`src/rtl/stripe_sched_if.sv`:
```
// Byte-stream and lane-word bundle between the TX mux, the stripe scheduler and the lane serializers.
// Latency: none, wiring only.
// Backpressure: the scheduler drives in_ready; the lane side has no backpressure, and out_valid is a strobe.
// Ports: in_valid/in_data/in_sop/in_eop/in_tlp and in_ready carry the upstream byte stream;
//        TL0..TL3/out_valid/abort carry the registered lane word.
interface stripe_sched_if;
    logic       in_valid;
    logic [7:0] in_data;
    logic       in_sop;
    logic       in_eop;
    logic       in_tlp;
    logic       in_ready;
    logic [7:0] TL0;
    logic [7:0] TL1;
    logic [7:0] TL2;
    logic [7:0] TL3;
    logic       out_valid;
    logic       abort;

    // TX mux / environment side
    modport master (
        output in_valid, in_data, in_sop, in_eop, in_tlp,
        input  in_ready, TL0, TL1, TL2, TL3, out_valid, abort
    );

    // Scheduler side
    modport slave (
        input  in_valid, in_data, in_sop, in_eop, in_tlp,
        output in_ready, TL0, TL1, TL2, TL3, out_valid, abort
    );
endinterface

```
`src/rtl/stripe_sched.sv`:
```
// 4-lane transmit scheduler: stripes upstream bytes onto TL0..TL3 and adds STP/SDP, END, EDB, PAD, IDL and COM+SKP framing.
// Latency: one symbol slot per clk; a symbol written in slot k reaches TLk at the next slot-3 edge, and out_valid follows for one cycle.
// Backpressure: in_ready is high only while a packet body streams (decoded from state); a missing byte then aborts the packet with EDB.
// Ports: clk, reset_L (async active low); bus.slave carries the upstream byte handshake (in_*), the lane word
//        TL0..TL3 with its out_valid strobe, and an abort pulse that marks EDB insertion.
module stripe_sched #(
    parameter int SKP_INTERVAL = 64    // words between SKP ordered-set requests, 2..1023
) (
    input  logic          clk,
    input  logic          reset_L,
    stripe_sched_if.slave bus
);

    // Symbol encodings; these must agree with the unstriping side.
    localparam logic [7:0] SYM_COM = 8'hBC;
    localparam logic [7:0] SYM_PAD = 8'hF7;
    localparam logic [7:0] SYM_SKP = 8'h1C;
    localparam logic [7:0] SYM_STP = 8'hFB;
    localparam logic [7:0] SYM_SDP = 8'h5C;
    localparam logic [7:0] SYM_END = 8'hFD;
    localparam logic [7:0] SYM_EDB = 8'hFE;
    localparam logic [7:0] SYM_IDL = 8'h7C;

    localparam logic [9:0] SKP_LAST = 10'(SKP_INTERVAL - 1);

    typedef enum logic [2:0] {
        ST_IDLE,
        ST_SKP,
        ST_DATA,
        ST_ENDS,
        ST_PAD
    } state_t;

    state_t     state;
    state_t     state_nxt;

    logic [1:0] slot_c;       // lane slot being written this cycle
    logic       word_end;     // slot 3: the word is handed to the lanes on this edge
    logic [7:0] slot0;
    logic [7:0] slot1;
    logic [7:0] slot2;

    logic [7:0] sym;          // symbol written into slot[slot_c] this cycle
    logic       in_rdy;
    logic       abort_nxt;
    logic       skp_enter;    // COM is being written; the pending SKP request is being served

    logic [9:0] skp_cnt;
    logic       skp_pend;

    assign word_end = (slot_c == 2'd3);

    // ------------------------------------------------------------------
    // FSM: state register
    // ------------------------------------------------------------------
    always_ff @(posedge clk or negedge reset_L) begin
        if (!reset_L) begin
            state <= ST_IDLE;
        end else begin
            state <= state_nxt;
        end
    end

    // ------------------------------------------------------------------
    // FSM: next-state logic
    // Packet starts and SKP sets only begin at slot 0, so STP/SDP and COM
    // always sit in lane 0. Every other exit back to IDLE happens at slot 3,
    // which keeps IDLE aligned to word boundaries.
    // ------------------------------------------------------------------
    always_comb begin
        state_nxt = state;
        case (state)
            ST_IDLE: begin
                if (slot_c == 2'd0) begin
                    // A pending SKP wins over a packet start in the same slot.
                    if (skp_pend) begin
                        state_nxt = ST_SKP;
                    end else if (bus.in_valid && bus.in_sop) begin
                        state_nxt = ST_DATA;
                    end
                end
            end
            ST_SKP: begin
                if (word_end) begin
                    state_nxt = ST_IDLE;
                end
            end
            ST_DATA: begin
                if (bus.in_valid) begin
                    if (bus.in_eop) begin
                        state_nxt = ST_ENDS;
                    end
                end else begin
                    // Underrun: EDB goes in this slot, and PAD fills out the word.
                    state_nxt = word_end ? ST_IDLE : ST_PAD;
                end
            end
            ST_ENDS: begin
                state_nxt = word_end ? ST_IDLE : ST_PAD;
            end
            ST_PAD: begin
                if (word_end) begin
                    state_nxt = ST_IDLE;
                end
            end
            default: begin
                state_nxt = ST_IDLE;
            end
        endcase
    end

    // ------------------------------------------------------------------
    // FSM: outputs (symbol for this slot, handshake, abort request)
    // in_ready depends only on state. The sop byte is not consumed in IDLE:
    // it is consumed as the first data byte in the first DATA slot. Any sop
    // seen inside DATA is treated as an ordinary data byte.
    // ------------------------------------------------------------------
    always_comb begin
        sym       = SYM_IDL;
        in_rdy    = 1'b0;
        abort_nxt = 1'b0;
        skp_enter = 1'b0;
        case (state)
            ST_IDLE: begin
                if (slot_c == 2'd0) begin
                    if (skp_pend) begin
                        sym       = SYM_COM;
                        skp_enter = 1'b1;
                    end else if (bus.in_valid && bus.in_sop) begin
                        sym = bus.in_tlp ? SYM_STP : SYM_SDP;
                    end
                end
            end
            ST_SKP: begin
                sym = SYM_SKP;
            end
            ST_DATA: begin
                in_rdy = 1'b1;
                if (bus.in_valid) begin
                    sym = bus.in_data;
                end else begin
                    sym       = SYM_EDB;
                    abort_nxt = 1'b1;
                end
            end
            ST_ENDS: begin
                sym = SYM_END;
            end
            ST_PAD: begin
                sym = SYM_PAD;
            end
            default: begin
                sym = SYM_IDL;
            end
        endcase
    end

    assign bus.in_ready = in_rdy;

    // ------------------------------------------------------------------
    // Slot counter and word assembly. Slots 0..2 are held in shadow
    // registers; slot 3 bypasses straight into TL3 on the transfer edge.
    // ------------------------------------------------------------------
    always_ff @(posedge clk or negedge reset_L) begin
        if (!reset_L) begin
            slot_c <= 2'd0;
            slot0  <= SYM_IDL;
            slot1  <= SYM_IDL;
            slot2  <= SYM_IDL;
        end else begin
            slot_c <= slot_c + 2'd1;
            case (slot_c)
                2'd0:    slot0 <= sym;
                2'd1:    slot1 <= sym;
                2'd2:    slot2 <= sym;
                default: ;
            endcase
        end
    end

    always_ff @(posedge clk or negedge reset_L) begin
        if (!reset_L) begin
            bus.TL0       <= SYM_IDL;
            bus.TL1       <= SYM_IDL;
            bus.TL2       <= SYM_IDL;
            bus.TL3       <= SYM_IDL;
            bus.out_valid <= 1'b0;
            bus.abort     <= 1'b0;
        end else begin
            bus.out_valid <= word_end;
            bus.abort     <= abort_nxt;
            if (word_end) begin
                bus.TL0 <= slot0;
                bus.TL1 <= slot1;
                bus.TL2 <= slot2;
                bus.TL3 <= sym;
            end
        end
    end

    // ------------------------------------------------------------------
    // SKP scheduling: count transferred words and raise a request every
    // SKP_INTERVAL words. The request stays pending through a packet, and
    // the counter keeps running, until IDLE reaches slot 0.
    // ------------------------------------------------------------------
    always_ff @(posedge clk or negedge reset_L) begin
        if (!reset_L) begin
            skp_cnt  <= 10'd0;
            skp_pend <= 1'b0;
        end else begin
            if (word_end) begin
                if (skp_cnt == SKP_LAST) begin
                    skp_cnt  <= 10'd0;
                    skp_pend <= 1'b1;
                end else begin
                    skp_cnt <= skp_cnt + 10'd1;
                end
            end
            // Serving happens at slot 0 and raising at slot 3, so the two never collide.
            if (skp_enter) begin
                skp_pend <= 1'b0;
            end
        end
    end

endmodule

```
`src/flat_wrapper.sv`:
```
// flat-port wrapper written by rule: the top's interface ports become plain ports
module stripe_sched_flat 
#(
    parameter int SKP_INTERVAL = 64                                                      
)
  (clk, reset_L, bus_in_valid, bus_in_data, bus_in_sop, bus_in_eop, bus_in_tlp, bus_in_ready, bus_TL0, bus_TL1, bus_TL2, bus_TL3, bus_out_valid, bus_abort);
  stripe_sched_if bus_i ();
  input  logic clk;
  input  logic reset_L;
  input wire logic [$bits(bus_i.in_valid)-1:0] bus_in_valid;
  input wire logic [$bits(bus_i.in_data)-1:0] bus_in_data;
  input wire logic [$bits(bus_i.in_sop)-1:0] bus_in_sop;
  input wire logic [$bits(bus_i.in_eop)-1:0] bus_in_eop;
  input wire logic [$bits(bus_i.in_tlp)-1:0] bus_in_tlp;
  output wire logic [$bits(bus_i.in_ready)-1:0] bus_in_ready;
  output wire logic [$bits(bus_i.TL0)-1:0] bus_TL0;
  output wire logic [$bits(bus_i.TL1)-1:0] bus_TL1;
  output wire logic [$bits(bus_i.TL2)-1:0] bus_TL2;
  output wire logic [$bits(bus_i.TL3)-1:0] bus_TL3;
  output wire logic [$bits(bus_i.out_valid)-1:0] bus_out_valid;
  output wire logic [$bits(bus_i.abort)-1:0] bus_abort;
  assign bus_i.in_valid = bus_in_valid;
  assign bus_i.in_data = bus_in_data;
  assign bus_i.in_sop = bus_in_sop;
  assign bus_i.in_eop = bus_in_eop;
  assign bus_i.in_tlp = bus_in_tlp;
  assign bus_in_ready = bus_i.in_ready;
  assign bus_TL0 = bus_i.TL0;
  assign bus_TL1 = bus_i.TL1;
  assign bus_TL2 = bus_i.TL2;
  assign bus_TL3 = bus_i.TL3;
  assign bus_out_valid = bus_i.out_valid;
  assign bus_abort = bus_i.abort;
  stripe_sched #(.SKP_INTERVAL(SKP_INTERVAL)) u_core (.clk(clk), .reset_L(reset_L), .bus(bus_i));
endmodule
```
`config.mk`:
```
export PLATFORM = ihp-sg13g2
export DESIGN_NAME = stripe_sched_flat
export DESIGN_NICKNAME = d
export VERILOG_FILES = /design/src/rtl/stripe_sched_if.sv /design/src/rtl/stripe_sched.sv /design/src/flat_wrapper.sv
export SDC_FILE = /design/constraint.sdc
export NUM_CORES = 1
export LEC_CHECK = 0
export BUFFER_PORTS_ARGS = -buffer_cell sg13g2_buf_4
export CAP_MARGIN = 20
export CELL_PAD_IN_SITES_DETAIL_PLACEMENT = 1
export CELL_PAD_IN_SITES_GLOBAL_PLACEMENT = 1
export CORE_MARGIN = 20
export CORE_UTILIZATION = 42
export DETAILED_ROUTE_END_ITERATION = 6
export GPL_TIMING_DRIVEN = 0
export PLACE_DENSITY_LB_ADDON = 0.3
export SETUP_SLACK_MARGIN = 0.02
export SYNTH_ARGS = -nofsm -noshare
export SYNTH_HDL_FRONTEND = slang
export SYNTH_SLANG_ARGS = --single-unit
```
`constraint.sdc`:
```
create_clock -name clk -period 1 [get_ports clk]
set_input_delay 0.15 -clock clk [delete_from_list [all_inputs] [get_ports clk]]
set_output_delay 0.15 -clock clk [all_outputs]
set_load 0.01 [all_outputs]
```
# Yosys cells after proc, flatten, opt, wreduce, memory -nomap -nowiden
# Cells that the tools add are included.
# Widths: inputs -> output; s select.
[word_totals]
input_bits = 14
romBits = 0
regBits = 74
mem_bits_rw = 0
memories = 0
out_inout_bits = 35
word_cells = 59
latch_bits = 0
[classes]
mux = 24
bitwise = 0
reduce_logical = 8
n_shift = 0
div_mod_pow = 0
multipliers = 0
magnitude_cmp = 0
eq_ne = 12
n_addsub = 2
[ops]
columns = ["op", "n"]
rows = [
  ["$mux 8", 5],
  ["$pmux 8 s5", 1],
  ["$mux 3", 7],
  ["$pmux 3 s4", 1],
  ["$add 10x1->10 const B", 1],
  ["$eq 10x6->1 const B", 1],
  ["$mux 10", 1],
  ["$mux 1", 9],
  ["$eq 3x2->1 const B", 2],
  ["$eq 2x2->1 const B", 2],
  ["$ne 2x1->1 const B", 2],
  ["$reduce_and 4->1", 1],
  ["$reduce_bool 2->1", 2],
  ["$eq 3x1->1 const B", 1],
  ["$eq 3x3->1 const B", 1],
  ["$logic_not 3->1", 1],
  ["$ne 3x1->1 const B", 1],
  ["$ne 3x3->1 const B", 1],
  ["$add 2x1->2 const B", 1],
  ["$eq 2x1->1 const B", 1],
  ["$logic_not 2->1", 1],
  ["$reduce_and 2->1", 1],
  ["$reduce_or 2->1", 1],
  ["$logic_and 1x1->1", 1],
]

# Depth between registers and ports, before layout
# Gate-level depths: netlist of run 1.
[depth]
word_depth = 5
mapped_depth = 6
mapped_depth_nobuf = 5

# Worst setup path after synthesis of run 1
# No wires, ideal clock.
[synth_timing]
kind = "register to register"
start = "reg u_core.slot_c[1]"
end = "reg u_core.skp_cnt[9]"
synth_period_minus_slack_ps = 1085
path_buffers = 1
setup_ps = 122
setup_slack_ps = -85
t_required_ps = 878
stages_incl_launch_ff = 6
t_arrival_ps = 963
cell_sequence = "dfrbpq_1 -> buf_8 -> nand4_1 -> nor4_2 -> nand4_1 -> xnor2_1"
[synth_via]
elab_chain_len = 1
[synth_lines]
columns = ["item", "line_no", "rtl"]
rows = [
  ["start, declared", "stripe_sched.sv:37", "logic [1:0] slot_c;"],
  ["start signal, assigned", "stripe_sched.sv:171", "slot_c <= slot_c + 2'd1;"],
  ["$eq 2x2->1", "stripe_sched.sv:51", "assign word_end = (slot_c == 2'd3);"],
  ["end signal, assigned", "stripe_sched.sv:216", "skp_cnt <= skp_cnt + 10'd1;"],
  ["end, declared", "stripe_sched.sv:48", "logic [9:0] skp_cnt;"],
]
# No other way between the ends.
# A chain may end at the register's enable or synchronous reset.

# Worst setup path after layout of run 1
[layout_timing]
start = "reg u_core.state[2]"
end = "reg u_core.slot0[6]"
[layout_via]
elab_chain_len = 2
word_cells_on_any_way = 6
cone_classes = "eq/ne (4); mux (1); reduce/logical (1)"
[layout_lines]
columns = ["item", "line_no", "rtl"]
rows = [
  ["start, declared", "stripe_sched.sv:34", "state_t state;"],
  ["start signal, assigned", "stripe_sched.sv:60", "state <= state_nxt;"],
  ["$eq 3x3->1, or another cell as far along", "stripe_sched.sv:123", "case (state)"],
  ["$pmux 8 s5 *", "stripe_sched.sv:123", ""],
  ["end signal, assigned", "stripe_sched.sv:173", "2'd0: slot0 <= sym;"],
  ["end, declared", "stripe_sched.sv:39", "logic [7:0] slot0;"],
]
# Every way passes the cells marked *; elsewhere a longest branch is shown, timed or not.

==> metrics.cfg, run 1 <==
[sta]
fin_ws_ps = -144.1
max_slew_margin_pct = 90.21
min_period_ps = 1144
slew_violations = 0
fmax_mhz = 874.1
tightest_slew_ps = 245.5
post-route-period-util_pct = 114.4
setup_viol = 38
hold_viol_final = 0
rsz0062_at_grt = yes
fin_worst_skew_ps = 4.755
fanout_violations = 1
holdWs_ps = 92.69

[worst_setup_path]
worst_ep_arrival_time_ps = 1360
cp_cell_sequence = buf_2, buf_8, buf_8, nor3_2, buf_1, o21ai_1, nand3_1, buf_4, o21ai_1
r2r_cells = 9
critPathTopFamily = buffers and inverters
cpPeakStageDelay_ps = 180
required_ps = 1220
crit_type = register to register
crit_fanout = 5
cp-start-kind = register
path_depth = 9
worst_path_max_delay_cell = dfrbpq_1
end_kind = register
path_buf_inv = 5

[placed_design]
io_buffers = 47
place_congestion = 0.4976
dpl.hpwl_um = 8126

[pwr]
power_density_nw_per_um2 = 1161
combPwrFrac_pct = 21.9
seq_power_share_pct = 56.1
p_int_w = 0.007318
p_clk_share_pct = 22.0
peakVddDrop_mv = 12.81
total_leakage_power_nw = 354.1
power_switching_w = 0.001926
p_sw_share_pct = 20.83

[die]
tap_cells = 0
num_rows = 30
core_area_um2 = 13230
io_pins = 49
die_area_um2 = 24620
die_y_um = 156.9
die_x_um = 156.9
initial_utilization_pct = 43.40

[grt]
grt_antenna_before_repair = 0
grt_max_degree = 17
grt_pass1_wl_um = 18650
grt_pass1_vias = 2677
grt-ovfl-total = 0
track_usage_pct = 7.033

[route]
drt.antenna.violating_nets = 0
viasPerCell = 6.023
route.metal3.wl_um = 5610
drc = 0
dr_wl_metal4_um = 494
routedWlPerCell_um = 31.89
first_pass_iters = 4
wl_um = 13650
drt-initial-drc-count = 182
metal2_length_um = 7543
vias = 2578

[outcome]
status = finished with violations
violations = fanout limit, setup timing

[logic_synthesis]
synth.avg_cell_area_um2 = 21.26
synth_seq_area_share_pct = 63.15
syn-cell-area_um2 = 5741
synth_top_cell_by_area = dfrbpq_1
synth_cell_type_count = 27
syn-instance-count = 270
synth_warnings = 1
synth_area_leaders = dfrbpq_1 63%, mux2_1 13%, o21ai_1 4.0%, nand2_1 3.0%, inv_1 2.8%
synthesis.nets = 284
synth_top_cell_area_share_pct = 63.15
ys_ff_latch = 74

[clock_tree]
cts.sinks = 74
clk_pin_slew_ps = 40
clockBufferDepth = 2
cts_tree = built
root_buffer = buf_4
cts_made_buffers = 17
htree_num_levels = 4
clk_latency_ps = 340
cts_hold_buf = 0

[cells_and_area]
nets = 438
areaGrowthSynthToFinish_pct = 38.69
final_util_pct = 60.19
final.fill_count = 781
n_antenna_cell = 0
drive_gt1_share_pct = 30.84

[hold_path]
hp-class = input pin to register
holdPathStages = 4

[run]
drv_cap = 0

==> registers in the layout, summed over array words and instances, names as in the netlist <==
signal	flops
u_core.slot_c	2
u_core.slot0	8
u_core.skp_pend	1
u_core.bus.out_valid	1
u_core.slot1	8
u_core.state	3
u_core.bus.TL2	8
u_core.bus.abort	1
u_core.bus.TL3	8
u_core.skp_cnt	10
u_core.bus.TL1	8
u_core.bus.TL0	8
u_core.slot2	8
==> cell type report <==
class | instances | area [um2] | area share (%)
sequential | 74 | 3632 | 45.62
multi-input combinational | 153 | 1936 | 24.32
timing repair buffer | 138 | 1631 | 20.49
clock buffer | 17 | 391.9 | 4.923
inverter | 30 | 170.6 | 2.142
buffer | 10 | 166.9 | 2.097
clock inverter | 6 | 32.66 | 0.4102
==> per-layer routing <==
metal / global-route usage, % / part of all wire (%) / up-vias
Metal5: 0 / 0 / -
Metal1: - / - / 1274
Metal2: 18.30 / 55 / 1238
Metal3: 10.58 / 41 / 66
Metal4: 0.1887 / 3.6 / 0
==> power groups by stage <==
stage	clock network, W	logic, W	registers [W]
after floorplan	0	0.000670	0.00517
after global placement	0	0.00136	0.00521
after detailed placement	0	0.00142	0.00523
after CTS	0.00204	0.00172	0.00518
after global routing	0.00217	0.00218	0.00524
final	0.00203	0.00203	0.00519
==> cell usage in the layout (no fill, tap or decap), drive strengths merged, types with 2 or more instances in the layout <==
master	netlist	layout
a21oi	4	4
a22oi	2	2
inv	30	36
nor2	9	9
xnor2	9	9
nor4	4	4
o21ai	25	25
or3	2	2
a21o	3	3
nand3	7	7
nor3	3	3
nand3b	4	4
and2	2	2
nor2b	4	4
mux2	41	41
nand2	24	24
buf	13	165
dfrbpq	74	74
nand4	2	2
nand2b	4	4
==> synth_stat cells, drive strengths merged <==
master,number
buf,13
or3,2
a21o,3
a22oi,2
nor3,3
o21ai,25
and3,1
inv,30
a221oi,1
nor2b,4
nand4,2
dfrbpq,74
nand2,24
nand3,7
nand2b,4
a21oi,4
nor2,9
or2,1
xor2,1
nand3b,4
and2,2
nor4,4
mux2,41
xnor2,9
==> what timing repair did <==
item	CTS	global route
setup buffers	43	34
endpoints found under the setup margin	62	64
hold endpoints to repair	0	0
pin swaps	16	24
resized for setup	48	42
==> cell families (layout without fill, tap and decap cells) <==
family	count (synthesis)	after routing	synth area share, %
xor gates and xnor gates	10	10	2.528
buffers and inverters	43	201	5.057
muxes	41	41	12.96
DFF	74	74	63.15
and+or+nand+nor	67	67	10.43
AOI/OAI and AO/OA	35	35	5.877
==> path summary, 6_finish.rpt <==
check | from | endpoint | slack, ps
setup / recovery | u_core.state[2] | u_core.slot0[6] | -140
hold / removal | bus_in_sop | u_core.state[1] | 90
setup reg to reg | u_core.state[2] | u_core.slot0[6] | -140
hold reg to reg | u_core.slot2[5] | u_core.slot2[5] | 280
max in group asynchronous | reset_L | u_core.bus.TL0[1] | 470
min in group asynchronous | reset_L | u_core.slot1[3] | 170
==> per-stage QoR <==
step / power [W] / cells / setup slack (ps) / cell area, um2 / setup TNS, ps
after global routing: 0.009592 / 428 / -209.4 / 7962 / -5026
after detailed placement: 0.006641 / 340 / -342.5 / 6590 / -11550
after floorplan: 0.005844 / 270 / -38.94 / 5741 / -48.28
final: 0.009244 / 428 / -144.1 / 7962 / -2613
after CTS: 0.008944 / 402 / -83.62 / 7577 / -868.6
after global placement: 0.006562 / 317 / -252.1 / 6423 / -6531
==> tightest hold or removal path: stages <==
cell     delay (ps)
buf_4            70
inv_1            50
o21ai_1          60
and3_1           80
Note: power is estimated with default switching activity, not from simulation.
==> run 2: changes to the inputs <==
CORE_UTILIZATION = 47   (was 42)
clock period = 1.2 ns   (was 1 ns; I/O delays follow)
==> metrics.cfg, run 2 (synthesis results as in run 1) <==
[clock_tree]
root_buffer = buf_4  ; unchanged
clockBufferDepth = 2  ; unchanged
cts_tree = built  ; unchanged
cts_made_buffers = 17  ; unchanged
cts_hold_buf = 0  ; unchanged
clk_pin_slew_ps = 30  ; was 40 ps
htree_num_levels = 4  ; unchanged
cts.sinks = 74  ; unchanged
clk_latency_ps = 340  ; about the same

[sta]
rsz0062_at_grt = yes  ; unchanged
min_period_ps = 1188
post-route-period-util_pct = 99.01
hold_viol_final = 0  ; unchanged
setup_viol = 0  ; was 38
max_slew_margin_pct = 87.98  ; was 90.21%
fin_worst_skew_ps = 7.953  ; was 4.755 ps
fanout_violations = 1  ; unchanged
tightest_slew_ps = 301.4  ; was 245.5 ps
holdWs_ps = 122.3  ; was 92.69 ps
fmax_mhz = 841.7
slew_violations = 0  ; unchanged

[worst_setup_path]
cpPeakStageDelay_ps = 220  ; was 180 ps
cp-start-kind = register  ; unchanged
crit_type = register to output port  ; was register to register
crit_fanout = 6  ; was 5
cp_cell_sequence = buf_8, buf_16, nor2_2, and2_2, buf_8  ; was buf_2, buf_8, buf_8, nor3_2, buf_1, o21ai_1, nand3_1, buf_4, o21ai_1
required_ps = 1020  ; was 1220 ps
worst_path_max_delay_cell = dfrbpq_2  ; was dfrbpq_1
end_kind = output port  ; was register
cp_common_cell = buf_8
worst_ep_arrival_time_ps = 1010  ; was 1360 ps

[cells_and_area]
layout_common_cells = 73 x dfrbpq_1, 51 x buf_4, 41 x mux2_1  ; was 70 x dfrbpq_1, 62 x buf_1, 52 x buf_4
final.fill_count = 682  ; was 781
drive_gt1_share_pct = 23.67  ; was 30.84%
multi_input_area_um2 = 1856  ; was 1936 um2
largest_register_ffs = 10  ; unchanged
final_common_cell = dfrbpq_1  ; unchanged
areaGrowthSynthToFinish_pct = 26.55  ; was 38.69%
nets = 386  ; was 438
layoutNonFillerInstCount = 376  ; was 428
fin_area_um2 = 7265  ; was 7962 um2
n_antenna_cell = 0  ; unchanged
largest-register = u_core.skp_cnt  ; unchanged
final_util_pct = 62.45  ; was 60.19%
seqCellArea_um2 = 3627  ; was 3632 um2

[die]
die_y_um = 150.5  ; was 156.9 um
die_area_um2 = 22660  ; was 24620 um2
io_pins = 49  ; unchanged
tap_cells = 0  ; unchanged
core_area_um2 = 11630  ; was 13230 um2
num_rows = 28  ; was 30
initial_utilization_pct = 49.34  ; was 43.40%
die_x_um = 150.5  ; was 156.9 um

[route]
routedWlPerCell_um = 28.89  ; was 31.89 um
drt.antenna.violating_nets = 0  ; unchanged
viasPerCell = 5.971  ; was 6.023
drt-initial-drc-count = 113  ; was 182
drc = 0  ; unchanged
wl_um = 10860  ; was 13650 um
first_pass_iters = 4  ; unchanged
vias = 2245  ; was 2578

[grt]
grt.metal3_usage_pct = 10.75  ; was 10.58%
track_usage_pct = 6.895  ; was 7.033%
grt_antenna_before_repair = 0  ; unchanged
grt_pass1_vias = 2491  ; was 2677
grt_max_degree = 17  ; unchanged
grt-ovfl-total = 0  ; unchanged
busiest_layer = Metal2  ; unchanged
grt_pass1_wl_um = 16760  ; was 18650 um
use_metal2_pct = 17.51  ; was 18.30%
grtUsagemetal4_pct = 0.1242  ; was 0.1887%

[pwr]
p_int_w = 0.005889  ; was 0.007318 W
peakVddDrop_mv = 10.64  ; was 12.81 mV
combPwrFrac_pct = 18.0  ; was 21.9%
power_density_nw_per_um2 = 1009  ; was 1161 nW/um2
p_sw_share_pct = 19.65  ; was 20.83%
seq_power_share_pct = 58.9  ; was 56.1%
total_leakage_power_nw = 292.7  ; was 354.1 nW
power_switching_w = 0.001440  ; was 0.001926 W
p_clk_share_pct = 23.1  ; was 22.0%

[outcome]
violations = fanout limit  ; was fanout limit, setup timing
status = finished with violations  ; unchanged

[run]
drv_cap = 0  ; unchanged

[placed_design]
io_buffers = 47  ; unchanged
dpl.hpwl_um = 8137  ; was 8126 um
placed_area_um2 = 6590  ; unchanged
place_congestion = 0.4900  ; was 0.4976
dp.cells = 340  ; unchanged

[hold_path]
hp-class = input pin to register  ; unchanged

## run 2: cell types whose count changed in the layout (fill, tap and decap cells not counted), moves of 3 or more
cell,before,now
dfrbpq_1,70,73
buf_1,62,33
a21oi_2,3,0
nand2_2,4,0
a21oi_1,1,4
nor2_1,4,7
nor2_2,5,2
buf_8,31,21
buf_2,18,7
dfrbpq_2,4,1
nand2_1,20,24
## run 2: power groups by stage
stage	Sequential, W	Clock, W	Combinational [W]
finish	0.00432	0.00169	0.00132
detailed placement	0.00435	0	0.00119
floorplan	0.00431	0	0.000559
CTS	0.00432	0.00171	0.00123
global route	0.00437	0.00182	0.00145
global placement	0.00433	0	0.00113
## run 2: critical path: cells and delay by family (launching register included)
| family | cells | cell delay [ps] |
|---|---|---|
| buffers and inverters | 3 | 240 |
| DFF | 1 | 220 |
| and+or+nand+nor | 2 | 200 |
## run 2: final cells by class
| type | count | area share (%) |
|---|---|---|
| plain buffers | 12 | 1.898 |
| repair buffers | 84 | 14.51 |
| clock inverters | 6 | 0.4496 |
| clock buffers | 17 | 5.395 |
| inverters | 30 | 2.273 |
| flip-flops and latches | 74 | 49.93 |
| multi-input cells | 153 | 25.55 |
## run 2: final timing paths
check / endpoint / start / slack, ps / depth (start not counted)
setup / recovery: bus_in_ready / u_core.state[0] / 10 / 5
hold / removal: u_core.slot2[4] / bus_in_data[4] / 120 / 3
setup reg to reg: u_core.slot1[4] / u_core.state[1] / 90 / 5
hold reg to reg: u_core.skp_cnt[1] / u_core.skp_cnt[1] / 280 / 1
max in group asynchronous: u_core.slot1[7] / reset_L / 620 / 3
min in group asynchronous: u_core.slot2[2] / reset_L / 190 / 2
## run 2: per-layer routing
metal,routed length (um),vias up
Metal5,0,-
Metal3,4738,20
Metal2,6030,1055
Metal4,95,0
Metal1,-,1170
## run 2: per-stage QoR
stage / setup slack, ps / setup TNS [ps] / total power, W
finish: 11.87 / 0 / 0.007330
floorplan: 114.9 / 0 / 0.004870
detailed placement: -182.4 / -2410 / 0.005538
global placement: -62.58 / -408.2 / 0.005459
global route: -54.30 / -54.30 / 0.007636
CTS: -132.8 / -1098 / 0.007262
## run 2: timing repair
action	4_1_cts	5_1_grt
endpoints found under the setup margin	35	44
setup buffers	5	9
resized for setup	5	20
pin swaps	3	5
==> run 3: changes to the inputs <==
SETUP_SLACK_MARGIN = 0.05   (was 0.02)
SKIP_LAST_GASP = 1   (was unset)
==> metrics.cfg, run 3 (synthesis results as in run 1) <==
[grt]
use_metal2_pct = 17.67  ; was 17.51%
grt_antenna_before_repair = 0  ; unchanged
grtUsagemetal4_pct = 0.1656  ; was 0.1242%
grt_pass1_vias = 2512  ; was 2491
grt-ovfl-total = 0  ; unchanged
grt_pass1_wl_um = 16930  ; was 16760 um
track_usage_pct = 6.976  ; was 6.895%
grt_max_degree = 17  ; unchanged
grt.metal3_usage_pct = 10.88  ; was 10.75%
busiest_layer = Metal2  ; unchanged

[worst_setup_path]
timing.rr.start = u_core.state[1]  ; unchanged
rrSetupSlack_ps = 70  ; was 90 ps
worstSetupStartpoint = u_core.state[0]  ; unchanged
worstSetupEndpoint = bus_in_ready  ; unchanged
worst_ep_arrival_time_ps = 1000  ; was 1010 ps
end_kind = output port  ; unchanged
crit_type = register to output port  ; unchanged
required_ps = 1020  ; about the same
crit_fanout = 6  ; unchanged
r2r_cells = 7  ; was 5
cp-start-kind = register  ; unchanged
r2r_end = u_core.state[2]  ; was u_core.slot1[4]

[pwr]
seq_power_share_pct = 58.7  ; was 58.9%
power_switching_w = 0.001442  ; was 0.001440 W
combPwrFrac_pct = 18.4  ; was 18.0%
peakVddDrop_mv = 10.63  ; was 10.64 mV
p_clk_share_pct = 22.9  ; was 23.1%
p_sw_share_pct = 19.64  ; was 19.65%
total_power_w = 0.007345  ; was 0.007330 W
power_density_nw_per_um2 = 1005  ; was 1009 nW/um2
total_leakage_power_nw = 287.8  ; was 292.7 nW
p_int_w = 0.005902  ; was 0.005889 W

[sta]
slew_violations = 0  ; unchanged
rsz0062_at_grt = yes  ; unchanged
fmax_mhz = 844.6  ; was 841.7 MHz
max_slew_margin_pct = 90.04  ; was 87.98%
setup_viol = 0  ; unchanged
fanout_violations = 1  ; unchanged
post-route-period-util_pct = 98.67  ; was 99.01%
tightest_slew_ps = 249.6  ; was 301.4 ps
hold_viol_final = 0  ; unchanged
min_period_ps = 1184  ; was 1188 ps
fin_worst_skew_ps = 3.267  ; was 7.953 ps

[clock_tree]
root_buffer = buf_4  ; unchanged
cts_made_buffers = 17  ; unchanged
clk_pin_slew_ps = 30  ; about the same
cts_tree = built  ; unchanged
cts.sinks = 74  ; unchanged
cts_hold_buf = 0  ; unchanged
clk_latency_ps = 330  ; was 340 ps
htree_num_levels = 4  ; unchanged
clockBufferDepth = 2  ; unchanged

[run]
drv_cap = 0  ; unchanged

[placed_design]
dpl.hpwl_um = 8137  ; unchanged
placed_area_um2 = 6590  ; unchanged
dp.cells = 340  ; unchanged
io_buffers = 47  ; unchanged
place_congestion = 0.4900  ; unchanged

[cells_and_area]
final_common_cell = dfrbpq_1  ; unchanged
n_antenna_cell = 0  ; unchanged
layout_common_cells = 73 x dfrbpq_1, 50 x buf_4, 41 x mux2_1  ; was 73 x dfrbpq_1, 51 x buf_4, 41 x mux2_1
layoutNonFillerInstCount = 380  ; was 376
drive_gt1_share_pct = 24.47  ; was 23.67%
fin_area_um2 = 7310  ; was 7265 um2
areaGrowthSynthToFinish_pct = 27.34  ; was 26.55%
final.fill_count = 686  ; was 682
nets = 390  ; was 386
largest_register_ffs = 10  ; unchanged
largest-register = u_core.skp_cnt  ; unchanged

[die]
num_rows = 28  ; unchanged
die_x_um = 150.5  ; unchanged
tap_cells = 0  ; unchanged
die_area_um2 = 22660  ; unchanged
die_y_um = 150.5  ; unchanged
core_area_um2 = 11630  ; unchanged
io_pins = 49  ; unchanged
initial_utilization_pct = 49.34  ; unchanged

[outcome]
status = finished with violations  ; unchanged
violations = fanout limit  ; unchanged

[route]
drc = 0  ; unchanged
drt.antenna.violating_nets = 0  ; unchanged
routedWlPerCell_um = 29.19  ; was 28.89 um
wl_um = 11090  ; was 10860 um
vias = 2265  ; was 2245
drt-initial-drc-count = 126  ; was 113
first_pass_iters = 4  ; unchanged
viasPerCell = 5.961  ; was 5.971

[hold_path]
hp-class = input pin to register  ; unchanged

## run 3: worst min-delay path by stage
stage	slack [ps]	to	from	depth (start not counted)
floorplan	260	u_core.skp_cnt[5]	u_core.skp_cnt[5]	1
global placement	270	u_core.slot0[6]	u_core.slot0[6]	2
detailed placement	270	u_core.skp_cnt[1]	u_core.skp_cnt[1]	1
CTS	110	u_core.state[1]	bus_in_sop	4
global route	130	u_core.state[1]	bus_in_sop	4
finish	130	u_core.state[1]	bus_in_sop	4
## run 3: routing by layer
metal / wire [um] / vias up / part of all wire, %
Metal4: 175 / 3 / 1.6
Metal2: 6156 / 1064 / 55
Metal1: - / 1177 / -
Metal3: 4755 / 21 / 43
Metal5: 5 / - / 0.045
## run 3: critical path, cell delays in order (launching register included)
cell      delay, ps
dfrbpq_2        220
buf_8            90
buf_16           70
nor2_2           70
and2_2          130
buf_8            80
## run 3: final cells by class
cell class,count,area [um2],share of cell area (%)
inverters,30,165.1,2.259
clock inverters,6,32.66,0.4468
repair buffers,88,1098,15.02
clock buffers,17,391.9,5.361
multi-input cells,153,1856,25.39
flip-flops and latches,74,3627,49.62
plain buffers,12,139.7,1.911
## run 3: what timing repair did
action	4_1_cts	5_1_grt
setup endpoints to repair	40	52
resized for setup	6	22
pin swaps	6	7
setup buffers	8	10
gates cloned	0	0
## run 3: power groups by stage
stage          clock network [W]  logic, W  registers (W)
2_1_floorplan                  0  0.000559        0.00431
3_3_place_gp                   0   0.00113        0.00433
3_5_place_dp                   0   0.00119        0.00435
4_1_cts                  0.00171   0.00125        0.00432
5_1_grt                  0.00181   0.00149        0.00436
6_report                 0.00168   0.00135        0.00431
## run 3: stage by stage
stage | setup TNS, ps | setup slack, ps | utilization (%) | hold WS [ps]
5_1_grt | -100.6 | -38.75 | 62.84 | 130.5
4_1_cts | -1095 | -132.8 | 61.14 | 109.5
3_5_place_dp | -2410 | -182.4 | 56.64 | 274.3
6_report | 0 | 15.94 | 62.84 | 133.0
2_1_floorplan | 0 | 114.9 | - | 260.3
3_3_place_gp | -408.2 | -62.58 | 55.21 | 271.9
